This design was run with a modified .lib file in place of the original IHP SG13G2 PDK's. Gate delays, capacitances and power were changed (see the excerpt below), so these are not the results of the original IHP SG13G2. The PDK's .lef, .gds and wire RC files are unchanged.

--- src/rtl/i2s_rx_deserializer_if.sv ---
// rtl/i2s_rx_deserializer_if.sv - I2S serial inputs and decoded L/R sample outputs (mono_q with I2S_MONO_MIX_EN)
interface i2s_rx_deserializer_if #(
    parameter int BIT_WIDTH = 24
);
    logic                        i2s_bclk;
    logic                        i2s_lrclk;
    logic                        i2s_sdata;
    logic signed [BIT_WIDTH-1:0] left_q;
    logic signed [BIT_WIDTH-1:0] right_q;
    logic                        sample_valid;
    logic                        frame_err;
`ifdef I2S_MONO_MIX_EN
    logic signed [BIT_WIDTH-1:0] mono_q;

    modport master (
        output i2s_bclk, i2s_lrclk, i2s_sdata,
        input  left_q, right_q, sample_valid, frame_err, mono_q
    );
    modport slave (
        input  i2s_bclk, i2s_lrclk, i2s_sdata,
        output left_q, right_q, sample_valid, frame_err, mono_q
    );
`else
    modport master (
        output i2s_bclk, i2s_lrclk, i2s_sdata,
        input  left_q, right_q, sample_valid, frame_err
    );
    modport slave (
        input  i2s_bclk, i2s_lrclk, i2s_sdata,
        output left_q, right_q, sample_valid, frame_err
    );
`endif
endinterface

--- src/rtl/i2s_rx_deserializer.sv ---
// rtl/i2s_rx_deserializer.sv - oversampling I2S receiver producing paired L/R samples; optional mono mix via I2S_MONO_MIX_EN
module i2s_rx_deserializer #(
    parameter int BIT_WIDTH   = 24,
    parameter int RANGE       = BIT_WIDTH - 1,
    parameter int SLOT_WIDTH  = 32,
    parameter int SYNC_STAGES = 2
) (
    input  logic                  clk,
    input  logic                  reset_n,
    i2s_rx_deserializer_if.slave  bus
);

    localparam int CW = $clog2(SLOT_WIDTH + 1);
    localparam logic [CW-1:0] LAST_BIT  = CW'(BIT_WIDTH - 1);
    localparam logic [CW-1:0] LAST_SLOT = CW'(SLOT_WIDTH - 1);

    typedef enum logic [1:0] {
        IDLE  = 2'd0,
        SHIFT = 2'd1,
        PAD   = 2'd2
    } state_t;

    logic [1:0]             rst_sync;
    logic                   rst_n;
    logic [SYNC_STAGES-1:0] bclk_sync;
    logic [SYNC_STAGES-1:0] lr_sync;
    logic [SYNC_STAGES-1:0] sd_sync;
    logic                   bclk_s;
    logic                   lr_s;
    logic                   sd_s;
    logic                   bclk_prev;
    logic                   lr_prev;
    logic                   ev;
    logic                   lr_chg;

    state_t                 state;
    state_t                 state_nxt;
    logic                   start;
    logic                   shift_en;
    logic                   cnt_inc;
    logic                   word_done;
    logic                   err;

    logic [CW-1:0]          bit_cnt;
    logic                   chan;
    logic [RANGE-1:0]       shift_reg;
    logic [RANGE:0]         word;
    logic [RANGE:0]         hold;
    logic                   left_ok;

    // Reset asserts immediately but releases only on a clock edge
    always_ff @(posedge clk or negedge reset_n) begin
        if (!reset_n) rst_sync <= 2'b00;
        else          rst_sync <= {rst_sync[0], 1'b1};
    end
    assign rst_n = rst_sync[1];

    // Bring the asynchronous I2S lines into the clk domain
    always_ff @(posedge clk or negedge rst_n) begin
        if (!rst_n) begin
            bclk_sync <= '0;
            lr_sync   <= '0;
            sd_sync   <= '0;
            bclk_prev <= 1'b0;
        end else begin
            bclk_sync <= {bclk_sync[SYNC_STAGES-2:0], bus.i2s_bclk};
            lr_sync   <= {lr_sync[SYNC_STAGES-2:0], bus.i2s_lrclk};
            sd_sync   <= {sd_sync[SYNC_STAGES-2:0], bus.i2s_sdata};
            bclk_prev <= bclk_s;
        end
    end

    assign bclk_s = bclk_sync[SYNC_STAGES-1];
    assign lr_s   = lr_sync[SYNC_STAGES-1];
    assign sd_s   = sd_sync[SYNC_STAGES-1];
    assign ev     = bclk_s & ~bclk_prev;
    assign lr_chg = ev & (lr_s ^ lr_prev);
    assign word   = {shift_reg, sd_s};

    // FSM state register
    always_ff @(posedge clk or negedge rst_n) begin
        if (!rst_n) state <= IDLE;
        else        state <= state_nxt;
    end

    // Next-state: only a left-slot start leaves IDLE so pairs always begin with L
    always_comb begin
        state_nxt = state;
        case (state)
            IDLE:    if (lr_chg && !lr_s) state_nxt = SHIFT;
            SHIFT:   if (lr_chg)          state_nxt = SHIFT;
                     else if (word_done)  state_nxt = PAD;
            PAD:     if (lr_chg)          state_nxt = SHIFT;
                     else if (err)        state_nxt = IDLE;
            default:                      state_nxt = IDLE;
        endcase
    end

    // Per-event control strobes for the datapath
    always_comb begin
        start     = 1'b0;
        shift_en  = 1'b0;
        cnt_inc   = 1'b0;
        word_done = 1'b0;
        err       = 1'b0;
        case (state)
            IDLE: begin
                if (lr_chg && !lr_s) start = 1'b1;
            end
            SHIFT: begin
                if (lr_chg) begin
                    err   = 1'b1;
                    start = 1'b1;
                end else if (ev) begin
                    shift_en  = 1'b1;
                    cnt_inc   = 1'b1;
                    word_done = (bit_cnt == LAST_BIT);
                end
            end
            PAD: begin
                if (lr_chg) begin
                    start = 1'b1;
                end else if (ev) begin
                    cnt_inc = 1'b1;
                    err     = (bit_cnt == LAST_SLOT);
                end
            end
            default: ;
        endcase
    end

    // Bit counter, channel tag and shift register
    always_ff @(posedge clk or negedge rst_n) begin
        if (!rst_n) begin
            lr_prev   <= 1'b0;
            bit_cnt   <= '0;
            chan      <= 1'b0;
            shift_reg <= '0;
        end else begin
            if (ev) lr_prev <= lr_s;
            if (start) begin
                bit_cnt   <= '0;
                chan      <= lr_s;
                shift_reg <= '0;
            end else begin
                if (cnt_inc)  bit_cnt   <= bit_cnt + 1'b1;
                if (shift_en) shift_reg <= word[RANGE-1:0];
            end
        end
    end

    // Pair assembly and output registers; errors drop any half-built pair
    always_ff @(posedge clk or negedge rst_n) begin
        if (!rst_n) begin
            hold             <= '0;
            left_ok          <= 1'b0;
            bus.left_q       <= '0;
            bus.right_q      <= '0;
            bus.sample_valid <= 1'b0;
            bus.frame_err    <= 1'b0;
`ifdef I2S_MONO_MIX_EN
            bus.mono_q       <= '0;
`endif
        end else begin
            bus.sample_valid <= 1'b0;
            bus.frame_err    <= err;
            if (err) begin
                left_ok <= 1'b0;
            end else if (word_done) begin
                if (!chan) begin
                    hold    <= word;
                    left_ok <= 1'b1;
                end else if (left_ok) begin
                    bus.left_q       <= hold;
                    bus.right_q      <= word;
                    bus.sample_valid <= 1'b1;
                    left_ok          <= 1'b0;
`ifdef I2S_MONO_MIX_EN
                    bus.mono_q <= BIT_WIDTH'({hold[RANGE], hold[RANGE], hold[RANGE:1]}
                                           + {word[RANGE], word[RANGE], word[RANGE:1]});
`endif
                end
            end
        end
    end

endmodule

--- src/flat_wrapper.sv ---
// flat-port wrapper written by rule: the top's interface ports become plain ports
module i2s_rx_deserializer_flat 
#(
    parameter int BIT_WIDTH   = 24,
    parameter int RANGE       = BIT_WIDTH - 1,
    parameter int SLOT_WIDTH  = 32,
    parameter int SYNC_STAGES = 2
)
  (clk, reset_n, bus_i2s_bclk, bus_i2s_lrclk, bus_i2s_sdata, bus_left_q, bus_right_q, bus_sample_valid, bus_frame_err);
  i2s_rx_deserializer_if #(.BIT_WIDTH(BIT_WIDTH)) bus_i ();
  input  logic clk;
  input  logic reset_n;
  input wire logic [$bits(bus_i.i2s_bclk)-1:0] bus_i2s_bclk;
  input wire logic [$bits(bus_i.i2s_lrclk)-1:0] bus_i2s_lrclk;
  input wire logic [$bits(bus_i.i2s_sdata)-1:0] bus_i2s_sdata;
  output wire logic [$bits(bus_i.left_q)-1:0] bus_left_q;
  output wire logic [$bits(bus_i.right_q)-1:0] bus_right_q;
  output wire logic [$bits(bus_i.sample_valid)-1:0] bus_sample_valid;
  output wire logic [$bits(bus_i.frame_err)-1:0] bus_frame_err;
  assign bus_i.i2s_bclk = bus_i2s_bclk;
  assign bus_i.i2s_lrclk = bus_i2s_lrclk;
  assign bus_i.i2s_sdata = bus_i2s_sdata;
  assign bus_left_q = bus_i.left_q;
  assign bus_right_q = bus_i.right_q;
  assign bus_sample_valid = bus_i.sample_valid;
  assign bus_frame_err = bus_i.frame_err;
  i2s_rx_deserializer #(.BIT_WIDTH(BIT_WIDTH), .RANGE(RANGE), .SLOT_WIDTH(SLOT_WIDTH), .SYNC_STAGES(SYNC_STAGES)) u_core (.clk(clk), .reset_n(reset_n), .bus(bus_i));
endmodule
--- config.mk ---
export PLATFORM = ihp-sg13g2
export DESIGN_NAME = i2s_rx_deserializer_flat
export DESIGN_NICKNAME = d
export VERILOG_FILES = /design/src/rtl/i2s_rx_deserializer_if.sv /design/src/rtl/i2s_rx_deserializer.sv /design/src/flat_wrapper.sv
export SDC_FILE = /design/constraint.sdc
export NUM_CORES = 1
export LEC_CHECK = 0
export BUFFER_PORTS_ARGS = -buffer_cell sg13g2_buf_2
export CAP_MARGIN = 10
export CELL_PAD_IN_SITES_DETAIL_PLACEMENT = 1
export CELL_PAD_IN_SITES_GLOBAL_PLACEMENT = 1
export CORE_AREA = 20 20 154 157
export CTS_CLUSTER_SIZE = 5
export DETAILED_ROUTE_END_ITERATION = 6
export DIE_AREA = 0 0 174 177
export LIB_FILES = /design/modified/sg13g2_stdcell_typ_1p20V_25C.lib
export PLACE_DENSITY_LB_ADDON = 0.1
export SLEW_MARGIN = 5
export SYNTH_ARGS = -nofsm -noshare
export SYNTH_HDL_FRONTEND = slang
export SYNTH_SLANG_ARGS = --single-unit
--- constraint.sdc ---
create_clock -name clk -period 2.3 [get_ports clk]
set_input_delay 0.46 -clock clk [delete_from_list [all_inputs] [get_ports clk]]
set_output_delay 0.46 -clock clk [all_outputs]
set_load 0.01 [all_outputs]
--- ihp-sg13g2_excerpts/config.mk ---
# From ihp-sg13g2/config.mk (excerpt)
# A value set with ?= is a default, which the design's own settings replace.
export DONT_USE_CELLS += \
sg13g2_lgcp_1 \
sg13g2_sighold \
sg13g2_slgcp_1 \
sg13g2_dfrbp_2
export IO_PLACER_V ?= Metal2
export IO_PLACER_H ?= Metal3
export MIN_ROUTING_LAYER    ?= Metal2
export MAX_ROUTING_LAYER    ?= Metal5
--- ihp-sg13g2_excerpts/tech.lef ---
# From ihp-sg13g2/lef/sg13g2_tech.lef (excerpt)
LAYER Metal2
  TYPE ROUTING ;
  DIRECTION VERTICAL ;
  PITCH 0.48 ;
  WIDTH 0.20 ;
END Metal2
LAYER Metal3
  TYPE ROUTING ;
  DIRECTION HORIZONTAL ;
  PITCH 0.42 ;
  WIDTH 0.20 ;
END Metal3
LAYER Metal4
  TYPE ROUTING ;
  DIRECTION VERTICAL ;
  PITCH 0.48 ;
  WIDTH 0.20 ;
END Metal4
LAYER Metal5
  TYPE ROUTING ;
  DIRECTION HORIZONTAL ;
  PITCH 0.42 ;
  WIDTH 0.20 ;
END Metal5
# From ihp-sg13g2/lef/sg13g2_stdcell.lef (excerpt)
SITE CoreSite
  CLASS CORE ;
  SIZE 0.48 BY 3.78 ;
END CoreSite
--- ihp-sg13g2_excerpts/setRC.tcl ---
# From ihp-sg13g2/setRC.tcl (excerpt)
# Resistance in kohm and capacitance in pF, per um of wire. Final timing uses extracted values instead.
set_layer_rc -layer Metal2 -resistance 2.53519E-03 -capacitance 1.69121E-04
set_layer_rc -layer Metal3 -resistance 1.54329E-03 -capacitance 1.82832E-04
set_layer_rc -layer Metal4 -resistance 6.31424E-04 -capacitance 1.66454E-04
set_layer_rc -layer Metal5 -resistance 6.84051E-04 -capacitance 8.57431E-05
set_wire_rc -signal -resistance 2.07259E-03 -capacitance 1.73072E-04
set_wire_rc -clock -resistance 2.48603E-03 -capacitance 1.44812E-04
--- ihp-sg13g2_excerpts/modified/cells.lib ---
/* modified .lib: these are not the original PDK's values */
/* Excerpt of the modified library that the flow read. Cells: for some kinds of gate, the type with
   the most instances after synthesis (run 1). It also covers part of the worst setup path after
   synthesis (run 1). Delay tables are given for some arcs of that path, cut to the rows and columns
   near its slews and loads. Of an arc's conditions, only those that set its delay on the path are
   kept. Further tables are examples, with their first few index points only. Other cells,
   attributes and tables are omitted. */
/* /design/modified/sg13g2_stdcell_typ_1p20V_25C.lib (modified) */
library (sg13g2_stdcell_typ_1p20V_25C) {
  delay_model : table_lookup;
  capacitive_load_unit (1,pf);
  leakage_power_unit : "1pW";
  time_unit : "1ns";
  voltage_unit : "1V";
  nom_voltage : 1.2;
  power_lut_template (POWER_7x7ds1) {
    variable_1 : input_transition_time;
    variable_2 : total_output_net_capacitance;
  }
  lu_table_template (TIMING_DELAY_7x7ds1) {
    variable_1 : input_net_transition;
    variable_2 : total_output_net_capacitance;
  }
  power_lut_template (passive_POWER_7x1ds1) {
    variable_1 : input_transition_time;
  }
  cell (sg13g2_a21oi_1) {
    area : 9.072;
    cell_leakage_power : 133.938;
    pin (Y) {
      direction : "output";
      function : "!((A1*A2)+B1)";
      timing () {
        related_pin : "A1";
        timing_sense : negative_unate;
        timing_type : combinational;
        cell_rise (TIMING_DELAY_7x7ds1) {
          index_1 ("0.0186, 0.0966, 0.174");
          index_2 ("0.001, 0.0234");
          values ( \
            "0.0337753, 0.128666", \
            "0.0523064, 0.152037", \
            "0.0624504, 0.171685" \
          );
        }
      }
    }
    pin (A1) {
      direction : "input";
      capacitance : 0.00289336;
      rise_capacitance : 0.00286648;
      fall_capacitance : 0.00292024;
    }
    pin (A2) {
      direction : "input";
      capacitance : 0.00292751;
      rise_capacitance : 0.00297199;
      fall_capacitance : 0.00288303;
    }
    pin (B1) {
      direction : "input";
      capacitance : 0.00276316;
      rise_capacitance : 0.00283085;
      fall_capacitance : 0.00269548;
    }
  }
  cell (sg13g2_and2_1) {
    area : 9.072;
    cell_leakage_power : 236.689;
    pin (X) {
      direction : "output";
      function : "(A*B)";
      timing () {
        related_pin : "A";
        timing_sense : positive_unate;
        timing_type : combinational;
        cell_rise (TIMING_DELAY_7x7ds1) {
          index_1 ("0.0186, 0.0966");
          index_2 ("0.001, 0.0234, 0.039");
          values ( \
            "0.0384525, 0.0783476, 0.103695", \
            "0.0571226, 0.0975821, 0.122886" \
          );
        }
      }
    }
    pin (A) {
      direction : "input";
      capacitance : 0.00269511;
      rise_capacitance : 0.00269703;
      fall_capacitance : 0.00269318;
    }
    pin (B) {
      direction : "input";
      capacitance : 0.00268829;
      rise_capacitance : 0.00274487;
      fall_capacitance : 0.0026317;
    }
  }
  cell (sg13g2_buf_1) {
    area : 7.2576;
    cell_leakage_power : 119.142;
    pin (X) {
      direction : "output";
      function : "A";
    }
    pin (A) {
      direction : "input";
      capacitance : 0.00291977;
      rise_capacitance : 0.00295762;
      fall_capacitance : 0.00288192;
    }
  }
  cell (sg13g2_buf_2) {
    area : 9.072;
    pin (X) {
      direction : "output";
      function : "A";
      timing () {
        related_pin : "A";
        timing_sense : positive_unate;
        timing_type : combinational;
        cell_fall (TIMING_DELAY_7x7ds1) {
          index_1 ("0.0186, 0.0966");
          index_2 ("0.001, 0.0468");
          values ( \
            "0.0463963, 0.0931517", \
            "0.0739698, 0.121713" \
          );
        }
      }
    }
    pin (A) {
      direction : "input";
      capacitance : 0.00337885;
      rise_capacitance : 0.00343527;
      fall_capacitance : 0.00332242;
    }
  }
  cell (sg13g2_buf_4) {
    area : 14.5152;
    pin (X) {
      direction : "output";
      function : "A";
      timing () {
        related_pin : "A";
        timing_sense : positive_unate;
        timing_type : combinational;
        cell_fall (TIMING_DELAY_7x7ds1) {
          index_1 ("0.0186, 0.0966");
          index_2 ("0.001, 0.0936");
          values ( \
            "0.0474579, 0.096251", \
            "0.0758823, 0.125442" \
          );
        }
      }
    }
    pin (A) {
      direction : "input";
      capacitance : 0.00477577;
      rise_capacitance : 0.00497837;
      fall_capacitance : 0.00457319;
    }
  }
  cell (sg13g2_dfrbpq_1) {
    area : 48.9888;
    cell_leakage_power : 842.351;
    pin (Q) {
      direction : "output";
      function : "IQ";
      timing () {
        related_pin : "CLK";
        timing_sense : non_unate;
        timing_type : rising_edge;
        cell_rise (TIMING_DELAY_7x7ds1) {
          index_1 ("0.0186, 0.0966");
          index_2 ("0.001, 0.0234, 0.039");
          values ( \
            "0.109418, 0.155089, 0.18541", \
            "0.135718, 0.181791, 0.212194" \
          );
        }
      }
    }
    pin (CLK) {
      direction : "input";
      capacitance : 0.00354519;
      rise_capacitance : 0.00380077;
      fall_capacitance : 0.00324701;
      internal_power () {
        rise_power (passive_POWER_7x1ds1) {
          index_1 ("0.0186, 0.0966, 0.174");
          values ( \
            "0.00718042, 0.00692933, 0.00694648" \
          );
        }
      }
    }
    pin (D) {
      direction : "input";
      capacitance : 0.00181711;
      rise_capacitance : 0.0018042;
      fall_capacitance : 0.00183004;
    }
    pin (RESET_B) {
      direction : "input";
      capacitance : 0.00651092;
      rise_capacitance : 0.00652364;
      fall_capacitance : 0.00650033;
    }
    ff (IQ,IQN) {
      clear : "RESET_B'";
      clocked_on : "CLK";
      next_state : "D";
    }
  }
  cell (sg13g2_inv_1) {
    area : 5.4432;
    cell_leakage_power : 65.5233;
    pin (Y) {
      direction : "output";
      function : "!(A)";
      timing () {
        related_pin : "A";
        timing_sense : negative_unate;
        timing_type : combinational;
        cell_rise (TIMING_DELAY_7x7ds1) {
          index_1 ("0.0186, 0.0966, 0.174");
          index_2 ("0.001, 0.0234");
          values ( \
            "0.0183026, 0.0755582", \
            "0.0354517, 0.113367", \
            "0.0440188, 0.143317" \
          );
        }
      }
    }
    pin (A) {
      direction : "input";
      capacitance : 0.00266673;
      rise_capacitance : 0.00271486;
      fall_capacitance : 0.00261861;
    }
  }
  cell (sg13g2_mux2_1) {
    area : 18.144;
    cell_leakage_power : 295.607;
    pin (X) {
      direction : "output";
      function : "(!S*A0)+(S*A1)";
      timing () {
        related_pin : "S";
        timing_sense : negative_unate;
        timing_type : combinational;
        when : "(A0 * !A1)";
        cell_rise (TIMING_DELAY_7x7ds1) {
          index_1 ("0.0186, 0.0966");
          index_2 ("0.001, 0.0234, 0.039");
          values ( \
            "0.0774265, 0.123819, 0.153086", \
            "0.0997382, 0.1462, 0.175477" \
          );
        }
      }
      internal_power () {
        related_pin : "S";
        rise_power (POWER_7x7ds1) {
          index_1 ("0.0186, 0.0966, 0.174");
          index_2 ("0.001, 0.0234");
          values ( \
            "0.00789679, 0.00822791", \
            "0.00781732, 0.00813166", \
            "0.00779018, 0.00804292" \
          );
        }
      }
    }
    pin (A0) {
      direction : "input";
      capacitance : 0.00264152;
      rise_capacitance : 0.00268186;
      fall_capacitance : 0.00260118;
    }
    pin (A1) {
      direction : "input";
      capacitance : 0.00274038;
      rise_capacitance : 0.00278056;
      fall_capacitance : 0.0027002;
    }
    pin (S) {
      direction : "input";
      capacitance : 0.00479779;
      rise_capacitance : 0.00484176;
      fall_capacitance : 0.00475383;
    }
  }
  cell (sg13g2_nand2_1) {
    area : 7.2576;
    cell_leakage_power : 121.056;
    pin (Y) {
      direction : "output";
      function : "!(A*B)";
      internal_power () {
        related_pin : "B";
        rise_power (POWER_7x7ds1) {
          index_1 ("0.0186, 0.0966");
          index_2 ("0.001, 0.0234, 0.039");
          values ( \
            "0.00159206, 0.00171248, 0.00169234", \
            "0.00146756, 0.00160138, 0.00160562" \
          );
        }
      }
    }
    pin (A) {
      direction : "input";
      capacitance : 0.00251076;
      rise_capacitance : 0.00254705;
      fall_capacitance : 0.00247447;
    }
    pin (B) {
      direction : "input";
      capacitance : 0.00259096;
      rise_capacitance : 0.00269355;
      fall_capacitance : 0.00248837;
    }
  }
  cell (sg13g2_nand4_1) {
    area : 10.8864;
    pin (Y) {
      direction : "output";
      function : "!(A*B*C*D)";
      timing () {
        related_pin : "C";
        timing_sense : negative_unate;
        timing_type : combinational;
        cell_fall (TIMING_DELAY_7x7ds1) {
          index_1 ("0.0966, 0.174");
          index_2 ("0.001, 0.0234");
          values ( \
            "0.0545168, 0.149293", \
            "0.0638368, 0.162848" \
          );
        }
      }
    }
    pin (A) {
      direction : "input";
      capacitance : 0.0024978;
      rise_capacitance : 0.00252515;
      fall_capacitance : 0.00247043;
    }
    pin (B) {
      direction : "input";
      capacitance : 0.002619;
      rise_capacitance : 0.00270307;
      fall_capacitance : 0.00253491;
    }
    pin (C) {
      direction : "input";
      capacitance : 0.00263529;
      rise_capacitance : 0.00273043;
      fall_capacitance : 0.00254016;
    }
    pin (D) {
      direction : "input";
      capacitance : 0.00260943;
      rise_capacitance : 0.0027155;
      fall_capacitance : 0.00250336;
    }
  }
  cell (sg13g2_nor2_1) {
    area : 7.2576;
    cell_leakage_power : 122.727;
    pin (Y) {
      direction : "output";
      function : "!(A+B)";
    }
    pin (A) {
      direction : "input";
      capacitance : 0.00398329;
      rise_capacitance : 0.00394596;
      fall_capacitance : 0.00402063;
    }
    pin (B) {
      direction : "input";
      capacitance : 0.00382397;
      rise_capacitance : 0.00392053;
      fall_capacitance : 0.0037274;
    }
  }
  cell (sg13g2_nor3_2) {
    area : 16.3296;
    pin (Y) {
      direction : "output";
      function : "!(A+B+C)";
      timing () {
        related_pin : "B";
        timing_sense : negative_unate;
        timing_type : combinational;
        cell_rise (TIMING_DELAY_7x7ds1) {
          index_1 ("0.0186, 0.0966");
          index_2 ("0.001, 0.0468");
          values ( \
            "0.0478762, 0.199352", \
            "0.0660403, 0.220881" \
          );
        }
      }
    }
    pin (A) {
      direction : "input";
      capacitance : 0.00754519;
      rise_capacitance : 0.00745902;
      fall_capacitance : 0.00763137;
    }
    pin (B) {
      direction : "input";
      capacitance : 0.00753486;
      rise_capacitance : 0.0075327;
      fall_capacitance : 0.00753701;
    }
    pin (C) {
      direction : "input";
      capacitance : 0.00729912;
      rise_capacitance : 0.00752353;
      fall_capacitance : 0.00707471;
    }
  }
  cell (sg13g2_o21ai_1) {
    area : 9.072;
    cell_leakage_power : 136.771;
    pin (Y) {
      direction : "output";
      function : "!((A1+A2)*B1)";
      timing () {
        related_pin : "A1";
        timing_sense : negative_unate;
        timing_type : combinational;
        cell_rise (TIMING_DELAY_7x7ds1) {
          index_1 ("0.0186, 0.0966, 0.174");
          index_2 ("0.001, 0.0234");
          values ( \
            "0.046789, 0.156539", \
            "0.0667438, 0.179222", \
            "0.0797188, 0.198635" \
          );
        }
      }
    }
    pin (A1) {
      direction : "input";
      capacitance : 0.00445045;
      rise_capacitance : 0.00457272;
      fall_capacitance : 0.00432817;
    }
    pin (A2) {
      direction : "input";
      capacitance : 0.00440959;
      rise_capacitance : 0.00465635;
      fall_capacitance : 0.00416283;
    }
    pin (B1) {
      direction : "input";
      capacitance : 0.00423671;
      rise_capacitance : 0.0043555;
      fall_capacitance : 0.00411792;
    }
  }
  cell (sg13g2_or2_1) {
    area : 9.072;
    cell_leakage_power : 151.661;
    pin (X) {
      direction : "output";
      function : "(A+B)";
      timing () {
        related_pin : "A";
        timing_sense : positive_unate;
        timing_type : combinational;
        cell_rise (TIMING_DELAY_7x7ds1) {
          index_1 ("0.0186, 0.0966");
          index_2 ("0.001, 0.0234");
          values ( \
            "0.0479117, 0.10399", \
            "0.0795008, 0.136024" \
          );
        }
      }
    }
    pin (A) {
      direction : "input";
      capacitance : 0.00271563;
      rise_capacitance : 0.00270523;
      fall_capacitance : 0.00272601;
    }
    pin (B) {
      direction : "input";
      capacitance : 0.00252683;
      rise_capacitance : 0.00258386;
      fall_capacitance : 0.0024698;
    }
  }
  cell (sg13g2_tiehi) {
    area : 7.2576;
    cell_leakage_power : 102.196;
    pin (L_HI) {
      direction : "output";
      function : "1";
    }
  }
  cell (sg13g2_xnor2_1) {
    area : 14.5152;
    cell_leakage_power : 223.982;
    pin (Y) {
      direction : "output";
      function : "!(A^B)";
    }
    pin (A) {
      direction : "input";
      capacitance : 0.00556557;
      rise_capacitance : 0.00559843;
      fall_capacitance : 0.00553271;
    }
    pin (B) {
      direction : "input";
      capacitance : 0.00503743;
      rise_capacitance : 0.00505851;
      fall_capacitance : 0.00501634;
    }
  }
  cell (sg13g2_xor2_1) {
    area : 14.5152;
    pin (X) {
      direction : "output";
      function : "(A^B)";
      timing () {
        related_pin : "A";
        timing_sense : non_unate;
        timing_type : combinational;
        cell_fall (TIMING_DELAY_7x7ds1) {
          index_1 ("0.0186, 0.0966");
          index_2 ("0.001, 0.0234");
          values ( \
            "0.0261085, 0.0819834", \
            "0.0432497, 0.104053" \
          );
        }
      }
    }
    pin (A) {
      direction : "input";
      capacitance : 0.00568782;
      rise_capacitance : 0.00575551;
      fall_capacitance : 0.00562011;
    }
    pin (B) {
      direction : "input";
      capacitance : 0.00508425;
      rise_capacitance : 0.0051646;
      fall_capacitance : 0.00500391;
    }
  }
}
The following results are with the modified .lib, not the original.
; ---- Word-level counts from Yosys, hierarchy flattened
; Index checks and enable logic that the tools add are counted.
[word_totals]
register_bits = 117
in_bits = 5
output_inout_bits = 50
wordCells = 70
[classes]
addsub = 1
n_eq_ne = 7
muxes = 30
bitwise_logic = 6
reduce_logical = 10
[ops]
columns = op, count
row1 = 23-bit 2-to-1 mux, 2
row2 = 1-bit 2-to-1 mux, 18
row3 = 6-bit by 5-bit == test with 1-bit output (second input constant), 2
row4 = 6-bit 2-to-1 mux, 2
row5 = 2-bit 2-to-1 mux, 5
row6 = 6-bit by 1-bit adder with 6-bit output (second input constant), 1
row7 = 3-bit by 1-bit inequality test with 1-bit output (second input constant), 2
row8 = 2-bit case mux with 3 select lines, 1
row9 = 3-bit AND reduction, 2
row10 = 2-bit nonzero test, 3
row11 = 1-bit case mux with 2 select lines, 2
row12 = 4-bit AND reduction, 1
row13 = 1-bit NOT, 3
row14 = 1-bit bitwise AND, 2
row15 = 2-bit by 1-bit == test with 1-bit output (second input constant), 1
row16 = 2-bit == test (second input constant), 1
row17 = 2-bit zero test, 1
row18 = 2-bit by 1-bit inequality test with 1-bit output (second input constant), 1
row19 = 2-bit OR reduction, 1
row20 = 1-bit logical AND, 1
row21 = 1-bit zero test, 1
row22 = 1-bit bitwise XOR, 1

; ---- Longest topological paths before layout
; Gate-level depths: netlist (run 1).
[logic_depth]
word_depth = 8
ltp_mapped = 7

; ---- Worst setup path after synthesis (run 1)
; OpenSTA, ideal clock, no wires.
[synth_path]
kind = flip-flop to flip-flop
from = register u_core.lr_sync[1]
to = register, netlist name u_core.bus.left_q[20]
setup_time_ns = 0.081
arrival_time_ns = 0.722
t_required_ns = 2.219
setup_slack_ns = 1.498
stages_incl_launch_ff = 8
path_buffers = 3
cell_sequence = dfrbpq_1 > xor2_1 > nor3_2 > nand4_1 > buf_2 > buf_4 > buf_4 > mux2_1
[synth_between]
elab_chain_cells = 6
[synth_rtl]
columns = element, line
row1 = start: declaration, i2s_rx_deserializer.sv:26  ; logic [SYNC_STAGES-1:0] lr_sync;
row2 = start signal: assignment, i2s_rx_deserializer.sv:67  ; lr_sync <= {lr_sync[SYNC_STAGES-2:0], bus.i2s_lrclk};
row3 = 1-bit bitwise XOR *, i2s_rx_deserializer.sv:77  ; assign lr_chg = ev & (lr_s ^ lr_prev);
row4 = 1-bit bitwise AND *, i2s_rx_deserializer.sv:77
row5 = "1-bit 2-to-1 mux, on equally long branches", "i2s_rx_deserializer.sv:121, i2s_rx_deserializer.sv:111"
row6 = 1-bit case mux with 2 select lines, i2s_rx_deserializer.sv:106  ; case (state)
row7 = 1-bit NOT (no source line), n/a
row8 = 4-bit AND reduction (no source line) *, n/a
; Mark *: on every way between the ends. The rest lies on a longest branch, timed or not.
; A chain may end at the register's enable or synchronous reset.

; ---- Worst setup path after layout (run 1)
[layout_path]
from = register u_core.lr_sync[1]
to = register u_core.hold[0]
[layout_between]
elab_chain_cells = 6
[layout_rtl]
columns = element, line
row1 = 1-bit bitwise XOR *, i2s_rx_deserializer.sv:77
row2 = 1-bit bitwise AND *, i2s_rx_deserializer.sv:77
row3 = "1-bit 2-to-1 mux, on equally long branches", "i2s_rx_deserializer.sv:121, i2s_rx_deserializer.sv:111"
row4 = 1-bit case mux with 2 select lines, i2s_rx_deserializer.sv:106
row5 = 1-bit NOT (no source line), n/a
row6 = 3-bit AND reduction (no source line) *, n/a
row7 = end signal: assignment, i2s_rx_deserializer.sv:171  ; hold <= word;
row8 = end: declaration, i2s_rx_deserializer.sv:48  ; logic [RANGE:0] hold;
; Marks and branches as above.

; ---- The excerpt's cells in the synthesized netlist (run 1)
[synth_cells_by_type]
columns = cell_type, count, area_um2
row1 = dfrbpq_1, 117, 5731.7
row2 = mux2_1, 74, 1342.7
row3 = nand2_1, 53, 384.7
row4 = a21oi_1, 29, 263.1
row5 = o21ai_1, 8, 72.6
row6 = buf_1, 7, 50.8
row7 = nor2_1, 6, 43.5
row8 = buf_4, 5, 72.6
row9 = buf_2, 4, 36.3
row10 = or2_1, 3, 27.2
row11 = inv_1, 3, 16.3
row12 = xnor2_1, 2, 29.0
row13 = xor2_1, 2, 29.0
row14 = nand4_1, 2, 21.8
row15 = nor3_2, 1, 16.3
row16 = and2_1, 1, 9.1
row17 = tiehi, 1, 7.3
row18 = other types (8), 23, 226.8
row19 = total, 341, 8380.7

; ---- Slew, load and delay along the worst setup path after synthesis (run 1)
; OpenSTA, ideal clock, no wires.
[synth_path_start]
kind = flip-flop to flip-flop
launch_clock_arrival_ns = 0.0000
[synth_path_arcs]
columns = cell_type, pins, edge_in_out, input_transition_ns, load_cap_pF, arc_delay_ns, out_arrival_ns
row1 = dfrbpq_1, CLK->Q, rise->rise, 0.0000, 0.0180, 0.1378, 0.1378
row2 = xor2_1, A->X, rise->fall, 0.0578, 0.0207, 0.0860, 0.2239
row3 = nor3_2, B->Y, fall->rise, 0.0814, 0.0193, 0.1240, 0.3479
row4 = nand4_1, C->Y, rise->fall, 0.1188, 0.0033, 0.0671, 0.4150
row5 = buf_2, A->X, fall->fall, 0.0427, 0.0145, 0.0688, 0.4839
row6 = buf_4, A->X, fall->fall, 0.0274, 0.0474, 0.0751, 0.5590
row7 = buf_4, A->X, fall->fall, 0.0382, 0.0454, 0.0781, 0.6371
row8 = mux2_1, S->X, fall->rise, 0.0373, 0.0018, 0.0844, 0.7215
[synth_path_end]
arrival_time_ns = 0.7215
t_required_ns = 2.2193
setup_slack_ns = 1.4977

The following results are with the modified .lib, not the original.
==> results.ini, run 1 <==
[place]
dp_hpwl_mm=9.47
routabilityCongestion=0.517
placed_area_sq_um=8990
numPortBuffers=54
dp.cells=418
pre_cts_slack_ps=1070

[sta]
drv_fanout=1
fmax_ghz=0.809
max_slew_margin=0.905
rsz0062_at_grt=no
finalClockSkew_ps=8.57
slew_viol_final=0
period_share=0.537
worst_pin_slew_ps=237
fin_ws_ps=1060
tns_ps=0
finalSetupViolCount=0
post-route-min-period_ps=1240
hold_viol=0

[hold_path]
hp-class=flip-flop to flip-flop
hold-path-cell-count=0

[floorplanning]
fp.dieH_um=177
core-area_sq_um=17700
die_area_sq_um=30800
tap_cells=0
ios=55
start_util=0.475
die_x_um=174
num_rows=35

[layout]
fin_area_sq_um=9950
nNetsFinal=474
reg_top3=u_core.bus.left_q (24), u_core.bus.right_q (24), u_core.hold (24)
instances_no_fill=478
drive_gt1_frac=0.241
area_growth_pct=18.7
diodes=0

[cts]
cts_tree=built
hold_buffers=0
insertion_delay_ps=340
max-clock-path-buffers=3
cts_buffers=49
cts-root-buf=buf_4
cts_setup_buffers=0
cts_resized=0
path_clk_slew_ps=30
htree_num_levels=5
numClockSinks=117

[power]
clkPwrFrac=0.410
peakVddDrop_uv=3940
p_leak_nw=844
p_int_mw=2.53
p_seq_frac=0.555
swShare=0.249
switching_power_mw=0.840
pwr_density_cell_nw_per_um2=339
finalPower_mw=3.37
combPwrFrac=0.036

[routing]
drt-pass1-iter-count=4
first_iter_violations=122
vias=2865
antenna_left=0
via_per_inst=5.99
metal4_length_um=52
routed_wl_mm=13.5
metal2_length_mm=7.35
wl_metal3_mm=6.11
drc_errors=0
wire_per_inst_um=28.3

[global_routing]
overflow=0
grt_max_degree=17
grt_pass1_vias=3265
grt_pass1_wl_mm=21.9
antenna_found_initial=0
groute.usage.overall=0.0625

[yosys]
synthDistinctLibCells=25
ys_ff_latch=117
ys_warn_count=1
ys_seq_area_frac=0.684
avgSynthCellArea_sq_um=24.6
synth_area_sq_um=8380
synth_flop_cell=dfrbpq_1
synth_nets=346
synth_area_leaders=dfrbpq_1 68%, mux2_1 16%, nand2_1 4.6%
syn_inst=341
synth_top_area_frac=0.684
synth_top_area_cell=dfrbpq_1

[setup_path]
arrival_ps=1490
r2r_cells=8
cp-start-kind=flip-flop
critical_path_class=flip-flop to flip-flop
r2r_end=u_core.hold[0]
cp-end-kind=flip-flop
r2r_setup_slack_ps=1060
crit_path_start=u_core.lr_sync[1]
endpoint=u_core.hold[0]
required_ps=2550
crit_fanout=7
reg2reg_from=u_core.lr_sync[1]

[run_status]
outcome=finished, violations left
violations=fanout limit

[run]
drv_cap=0

[power groups by stage]
| stage | clock, mW | sequential, mW | combinational [mW] |
|---|---|---|---|
| after floorplan | 0 | 1.91 | 0.0635 |
| after global placement | 0 | 1.89 | 0.118 |
| after detailed placement | 0 | 1.89 | 0.122 |
| after CTS | 1.40 | 1.87 | 0.124 |
| after global routing | 1.51 | 1.88 | 0.137 |
| final | 1.38 | 1.87 | 0.120 |
[cell type report]
type,count,area (sq um)
Clock buffer,60,956
Sequential cell,117,5730
Fill cell,1037,7700
Multi-Input combinational cell,204,2470
Tie cell,1,7.26
Inverter,3,16.3
Timing Repair Buffer,93,773
[placed cells by master (no fill, tap or decap), drive strengths merged]
master	count
nand3	5
buf	153
or2	3
nor2b	4
xnor2	2
tiehi	1
or3	1
and2	1
o21ai	8
xor2	2
nand4	2
dfrbpq	117
a21oi	29
a22oi	1
nand2b	5
nor2	6
nor4	3
inv	3
a21o	2
nand2	53
mux2	74
nor3	3
[cells by family (layout without fill, tap and decap cells)]
logic type	after synthesis	count (layout)	share of synthesized area
buffers and inverters	19	156	0.0210
AND/OR/NAND/NOR	86	86	0.0827
other	1	1	0.000866
AO/OA/AOI/OAI	40	40	0.0444
multiplexers	74	74	0.160
XOR/XNOR	4	4	0.00693
flip-flops	117	117	0.684
[critical path, stage by stage (launching register included)]
cell	delay, ps
dfrbpq_1	160
xor2_1	120
nor3_2	130
buf_1	150
nand2_1	60
or2_1	150
buf_1	130
buf_1	140
mux2_1	110
[worst min-delay path by stage]
stage | from | endpoint
2_1_floorplan | u_core.bclk_sync[0] | u_core.bclk_sync[1]
3_3_place_gp | u_core.bclk_sync[0] | u_core.bclk_sync[1]
3_5_place_dp | u_core.bclk_sync[0] | u_core.bclk_sync[1]
4_1_cts | u_core.bclk_sync[0] | u_core.bclk_sync[1]
5_1_grt | u_core.bclk_sync[0] | u_core.bclk_sync[1]
6_report | u_core.bclk_sync[0] | u_core.bclk_sync[1]
[synthesized netlist by cell type (all sizes together) (2+ instances only)]
library cell	instances
a21o	2
a21oi	29
buf	16
dfrbpq	117
inv	3
mux2	74
nand2	53
nand2b	5
nand3	5
nand4	2
nor2	6
nor2b	4
nor3	3
nor4	3
o21ai	8
or2	3
xnor2	2
xor2	2
[metrics by stage]
stage,utilization,hold slack (ps)
after floorplan,-,128
after CTS,0.564,136
after global placement,0.509,129
after detailed placement,0.509,129
after global routing,0.564,137
final,0.564,136
[routing by layer]
metal   share of wire  up-vias  GRT usage
Metal1              -     1530          -
Metal2           0.54     1323      0.157
Metal3           0.45       12     0.0999
Metal4         0.0038        0          0
Metal5              0        -          0
Power figures use the tool's default switching activity.
==> inputs of run 2 (changes only) <==
==> constraint.sdc (replaced) <==
create_clock -name clk -period 1.2 [get_ports clk]
set_input_delay 0.24 -clock clk [delete_from_list [all_inputs] [get_ports clk]]
set_output_delay 0.24 -clock clk [all_outputs]
set_load 0.01 [all_outputs]
The following results are with the modified .lib, not the original.
==> results.ini, run 2 (synthesis results as in run 1) <==
[run_status]
outcome=finished, violations left
violations=fanout limit

[setup_path]
r2r_end=u_core.hold[1]
critical_path_class=flip-flop to flip-flop
cp-start-kind=flip-flop
required_ps=1450  ; -1100 ps
cpLargestDelayFamily=simple AND/OR/NAND/NOR gates
crit_buf_inv=1  ; -2
arrival_ps=1290  ; -200 ps
reg2reg_from=u_core.bit_cnt[0]
crit_fanout=8  ; +1
worstPathCellList=nand3_1 > nor4_1 > nand2_1 > or2_1 > buf_2 > mux2_1
critPathSlowestCell=or2_1
max_stage_delay_ps=220  ; +60 ps
cp-end-kind=flip-flop
r2r_setup_slack_ps=170  ; -900 ps
r2r_cells=6  ; -2

[place]
routabilityCongestion=0.507  ; -1.8%
pre_cts_slack_ps=175  ; -898 ps
dp.cells=428  ; +2.4%
dp_hpwl_mm=9.89  ; +4.5%
numPortBuffers=54  ; unchanged
placed_area_sq_um=9090  ; +1.1%

[power]
p_leak_nw=831  ; -1.6%
finalPower_mw=6.47  ; +92%
peakVddDrop_uv=14700  ; +270%
pwr_density_cell_nw_per_um2=641  ; +89%

[global_routing]
antenna_found_initial=0  ; unchanged
groute.usage.overall=0.0635  ; +0.00103
grt_pass1_vias=3266  ; +0.031%
grt_pass1_wl_mm=22.2  ; +1.4%
grt_max_degree=17  ; unchanged
overflow=0  ; unchanged

[floorplanning]
num_rows=35  ; unchanged
ios=55  ; unchanged
tap_cells=0  ; unchanged
fp.dieH_um=177  ; unchanged
die_x_um=174  ; unchanged
core-area_sq_um=17700  ; unchanged
start_util=0.475  ; unchanged
die_area_sq_um=30800  ; unchanged

[layout]
drive_gt1_frac=0.246  ; +0.00585
diodes=0  ; unchanged
fin_util=0.572  ; +0.00843
layout_commonest_cell=dfrbpq_1
area_growth_pct=20.5
nNetsFinal=487  ; +2.7%
fin_area_sq_um=10100  ; +1.5%
instances_no_fill=491  ; +2.7%
mostFrequentLayoutCells=116 x dfrbpq_1, 74 x mux2_1, 67 x buf_2
reg_top3=u_core.bus.left_q (24), u_core.bus.right_q (24), u_core.hold (24)

[routing]
drc_errors=0  ; unchanged
wire_per_inst_um=28.1  ; -0.41%
vias=2930  ; +2.3%
via_per_inst=5.97  ; -0.44%
routed_wl_mm=13.8  ; +2.3%
drt-pass1-iter-count=4  ; unchanged
antenna_left=0  ; unchanged
first_iter_violations=87  ; -29%

[sta]
finalSetupViolCount=0  ; unchanged
post-route-min-period_ps=1030  ; -205 ps
max_slew_margin=0.909  ; +0.00404
slew_viol_final=0  ; unchanged
whs_ps=32.0  ; -104 ps
finalClockSkew_ps=9.73  ; +1.16 ps
hold_viol=0  ; unchanged
fmax_ghz=0.970  ; +20%
fin_ws_ps=169  ; -895 ps
rsz0062_at_grt=no
period_share=0.859  ; +0.322
tns_ps=0  ; unchanged
drv_fanout=1  ; unchanged
worst_pin_slew_ps=227  ; -10.1 ps

[cts]
cts_buffers=49  ; unchanged
cts-root-buf=buf_4
numClockSinks=117  ; unchanged
cts_tree=built
max-clock-path-buffers=3  ; unchanged
path_clk_slew_ps=30  ; about the same
htree_num_levels=5  ; unchanged
insertion_delay_ps=340  ; about the same

[run]
drv_cap=0  ; unchanged

[hold_path]
hp-class=primary input to async pin

run 2: cell types whose count changed in the layout (fill, tap and decap cells not counted):
cell and delta:
buf_1 +5, buf_4 +3, dlygate4sd3_1 +3, buf_2 +2, dfrbpq_1 -1, dfrbpq_2 +1
run 2: final cells by class:
| type | count | area [sq um] |
|---|---|---|
| clock buffers | 60 | 956 |
| fillers | 1034 | 7560 |
| inverters | 3 | 16.3 |
| multi-input cells | 204 | 2470 |
| flip-flops and latches | 117 | 5730 |
| tie cells | 1 | 7.26 |
| repair buffers | 106 | 920 |
run 2: routing by layer:
metal	wire (um)	vias to the layer above	track usage
Metal5	0	-	0
Metal3	5980	10	0.0968
Metal1	-	1560	-
Metal4	88	0	0
Metal2	7750	1360	0.166
run 2: power breakdown:
group	internal, mW	switching [mW]
clock network	1.27	1.37
registers	3.52	0.0721
logic	0.0695	0.171
total	4.86	1.61
run 2: worst max-delay path by stage:
stage                                  start                to  slack [ps]  cells past startpoint
final                      u_core.bit_cnt[0]    u_core.hold[1]         170                      6
after global routing       u_core.bit_cnt[0]    u_core.hold[1]          70                      6
after CTS                  u_core.lr_sync[1]    u_core.hold[1]         170                      6
after detailed placement   u_core.lr_sync[1]    u_core.hold[1]         180                      6
after global placement     u_core.lr_sync[1]   u_core.hold[15]         220                      6
after floorplan           u_core.rst_sync[1]  u_core.bclk_prev          90                      0
run 2: timing repair:
| item | CTS | global route |
|---|---|---|
| resized for setup | 0 | 0 |
| setup buffers | 0 | 0 |
| endpoints found under the hold margin | 3 | 0 |
| hold buffers | 3 | 0 |
==> inputs of run 3 (changes only) <==
--- a/config.mk
+++ b/config.mk
@@ -5,14 +5,15 @@
 export SDC_FILE = /design/constraint.sdc
 export NUM_CORES = 1
 export LEC_CHECK = 0
+export ABC_AREA = 1
 export BUFFER_PORTS_ARGS = -buffer_cell sg13g2_buf_2
 export CAP_MARGIN = 10
 export CELL_PAD_IN_SITES_DETAIL_PLACEMENT = 1
 export CELL_PAD_IN_SITES_GLOBAL_PLACEMENT = 1
-export CORE_AREA = 20 20 154 157
+export CORE_AREA = 20 20 162 165
 export CTS_CLUSTER_SIZE = 5
 export DETAILED_ROUTE_END_ITERATION = 6
-export DIE_AREA = 0 0 174 177
+export DIE_AREA = 0 0 182 185
 export LIB_FILES = /design/modified/sg13g2_stdcell_typ_1p20V_25C.lib
 export PLACE_DENSITY_LB_ADDON = 0.1
 export SLEW_MARGIN = 5
The following results are with the modified .lib, not the original.
==> results.ini, run 3 <==
[yosys]
avgSynthCellArea_sq_um=16.3  ; -34%
synthDistinctLibCells=20  ; -20%
synth_top_area_cell=dfrbpq_1
synth_top_area_frac=0.634  ; -0.0496
synth_nets=561  ; +62%
syn_inst=556  ; +63%
ys_seq_area_frac=0.634  ; -0.0496
ys_warn_count=1  ; unchanged
synth_common_cells=288 x nand2_1, 117 x dfrbpq_1, 60 x inv_1, 41 x nand3_1, 11 x buf_1
synth_area_sq_um=9040  ; +7.8%
synth_area_leaders=dfrbpq_1 63%, nand2_1 23%, nand3_1 4.1%
ys_ff_latch=117  ; unchanged
synth_flop_cell=dfrbpq_1
yosysMostFrequentCell=nand2_1

[layout]
mostFrequentLayoutCells=288 x nand2_1, 116 x dfrbpq_1, 67 x buf_2
ff_latch_area_sq_um=5730  ; unchanged
fin_area_sq_um=11400  ; +12%
diodes=0  ; unchanged
multiInputGateArea_sq_um=2690  ; +9.0%
nNetsFinal=703  ; +44%
layout_commonest_cell=nand2_1
instances_no_fill=707  ; +44%
reg_top3=u_core.bus.left_q (24), u_core.bus.right_q (24), u_core.hold (24)
fillers=1283  ; +24%
area_growth_pct=25.7
drive_gt1_frac=0.174  ; -0.0725

[power]
pwr_density_cell_nw_per_um2=787  ; +23%
switching_power_mw=2.49  ; +54%
p_leak_nw=889  ; +7.0%
peakVddDrop_uv=12800  ; -13%
combPwrFrac=0.072  ; +0.035
clkPwrFrac=0.480  ; +0.072
p_seq_frac=0.448  ; -0.107
p_int_mw=6.45  ; +33%
swShare=0.278  ; +0.0291

[sta]
period_share=0.768  ; -0.0917
slew_viol_final=0  ; unchanged
post-route-min-period_ps=921  ; -110 ps
finalClockSkew_ps=3.92  ; -5.81 ps
hold_viol=0  ; unchanged
drv_fanout=1  ; unchanged
fmax_ghz=1.09  ; +12%
rsz0062_at_grt=no
finalSetupViolCount=0  ; unchanged
max_slew_margin=0.912  ; +0.00292
tns_ps=0  ; unchanged
worst_pin_slew_ps=220  ; -7.32 ps

[setup_path]
crit_fanout=8  ; unchanged
max_stage_delay_ps=130  ; -90 ps
required_ps=1410  ; -40 ps
reg2reg_from=u_core.state[1]
worstPathCellList=inv_1 > nand2_1 > inv_1 > nand3_1 > inv_4 > nand3_1 > inv_4 > buf_1 > buf_1 > nand2_1 > nand2_1
critical_path_class=flip-flop to flip-flop
cp-end-kind=flip-flop
cpMostUsedCell=nand2_1
critPathSlowestCell=dfrbpq_1
r2r_cells=11  ; +5
r2r_end=u_core.bus.left_q[17]
r2r_setup_slack_ps=280  ; +110 ps
arrival_ps=1130  ; -160 ps
cp-start-kind=flip-flop

[cts]
insertion_delay_ps=290  ; -50 ps
cts-root-buf=buf_8
cts_setup_buffers=0  ; unchanged
max-clock-path-buffers=3  ; unchanged
cts_resized=0  ; unchanged
numClockSinks=117  ; unchanged
cts_buffers=49  ; unchanged
hold_buffers=3  ; unchanged
path_clk_slew_ps=20  ; about the same
htree_num_levels=5  ; unchanged
cts_tree=built

[global_routing]
groute.usage.overall=0.0685  ; +0.00495
grt_max_degree=17  ; unchanged
antenna_found_initial=0  ; unchanged
overflow=0  ; unchanged
grt_pass1_vias=4228  ; +29%
grt_pass1_wl_mm=26.8  ; +21%

[routing]
vias=3803  ; +30%
drc_errors=0  ; unchanged
via_per_inst=5.38  ; -9.9%
drt-pass1-iter-count=4  ; unchanged
wire_per_inst_um=23.3  ; -17%
first_iter_violations=97  ; +11%
antenna_left=0  ; unchanged
routed_wl_mm=16.5  ; +19%

[floorplanning]
num_rows=37  ; +5.7%
fp.dieH_um=185  ; +4.5%
core-area_sq_um=19800  ; +12%
ios=55  ; unchanged
die_x_um=182  ; +4.6%
tap_cells=0  ; unchanged
die_area_sq_um=33700  ; +9.3%
start_util=0.456  ; -0.0185

[run_status]
violations=fanout limit
outcome=finished, violations left

[place]
placed_area_sq_um=9710  ; +6.7%
dp_hpwl_mm=12.0  ; +21%
routabilityCongestion=0.489  ; -3.6%
dp.cells=644  ; +50%
numPortBuffers=54  ; unchanged

[hold_path]
hp-class=primary input to async pin

[run]
drv_cap=0  ; unchanged

==> run 3: cell types whose count changed in the layout (fill, tap and decap cells not counted), moves of 5 or more <==
cell and change:
buf_1 +11, o21ai_1 -5, a21oi_1 -29, buf_4 -36, mux2_1 -74, buf_16 +16
inv_1 +57, nand2_1 +235, buf_8 +17, nand3_1 +36
==> run 3: final cells by class <==
cell class / instances / share of cell area
sequential: 117 / 0.505
multi-input combinational: 350 / 0.237
clock buffer: 60 / 0.141
timing repair buffer: 114 / 0.0842
inverter: 65 / 0.0326
tie: 1 / 0.000639
==> run 3: power groups by stage <==
stage | clock network, mW | logic, mW | registers [mW]
after global placement | 0 | 0.593 | 4.02
after CTS | 4.35 | 0.649 | 4.01
after global routing | 4.55 | 0.756 | 4.04
after detailed placement | 0 | 0.632 | 4.03
after floorplan | 0 | 0.430 | 3.99
final | 4.29 | 0.642 | 4.00
==> run 3: kinds of logic after synthesis <==
logic type                count (synthesis)  synth area share
AOI/OAI and AO/OA                         3           0.00301
xor gates and xnor gates                  5           0.00803
and+or+nand+nor                         342             0.286
DFF                                     117             0.634
other                                     1          0.000803
buffers and inverters                    88            0.0675
==> run 3: metrics by stage <==
stage	hold slack, ps	setup WS (ps)	power, mW	util
finish	75.9	279	8.93	0.574
global route	56.1	159	9.35	0.574
CTS	59.4	255	9.01	0.574
detailed placement	129	277	4.66	0.490
global placement	129	324	4.61	0.490
floorplan	128	94.3	4.42	-
==> run 3: routing by layer <==
metal   track usage  routed length (um)
Metal5            0                   0
Metal3        0.102                6820
Metal4            0                  73
Metal2        0.182                9570
==> run 3: critical path: cells and delay by family (launching register included) <==
| family | cells | cell delay (ps) |
|---|---|---|
| buffers and inverters | 6 | 410 |
| AND/OR/NAND/NOR | 5 | 300 |
| flip-flops | 1 | 130 |
==> run 3: worst max-delay path by stage <==
stage | start | end | slack, ps | cells after the start
final | u_core.state[1] | u_core.bus.left_q[17] | 280 | 11
after global placement | u_core.state[1] | u_core.bus.left_q[18] | 320 | 11
after floorplan | u_core.rst_sync[1] | u_core.bclk_prev | 90 | 0
after CTS | u_core.state[1] | u_core.hold[17] | 260 | 10
after global routing | u_core.state[1] | u_core.hold[20] | 160 | 10
after detailed placement | u_core.state[1] | u_core.hold[15] | 280 | 10
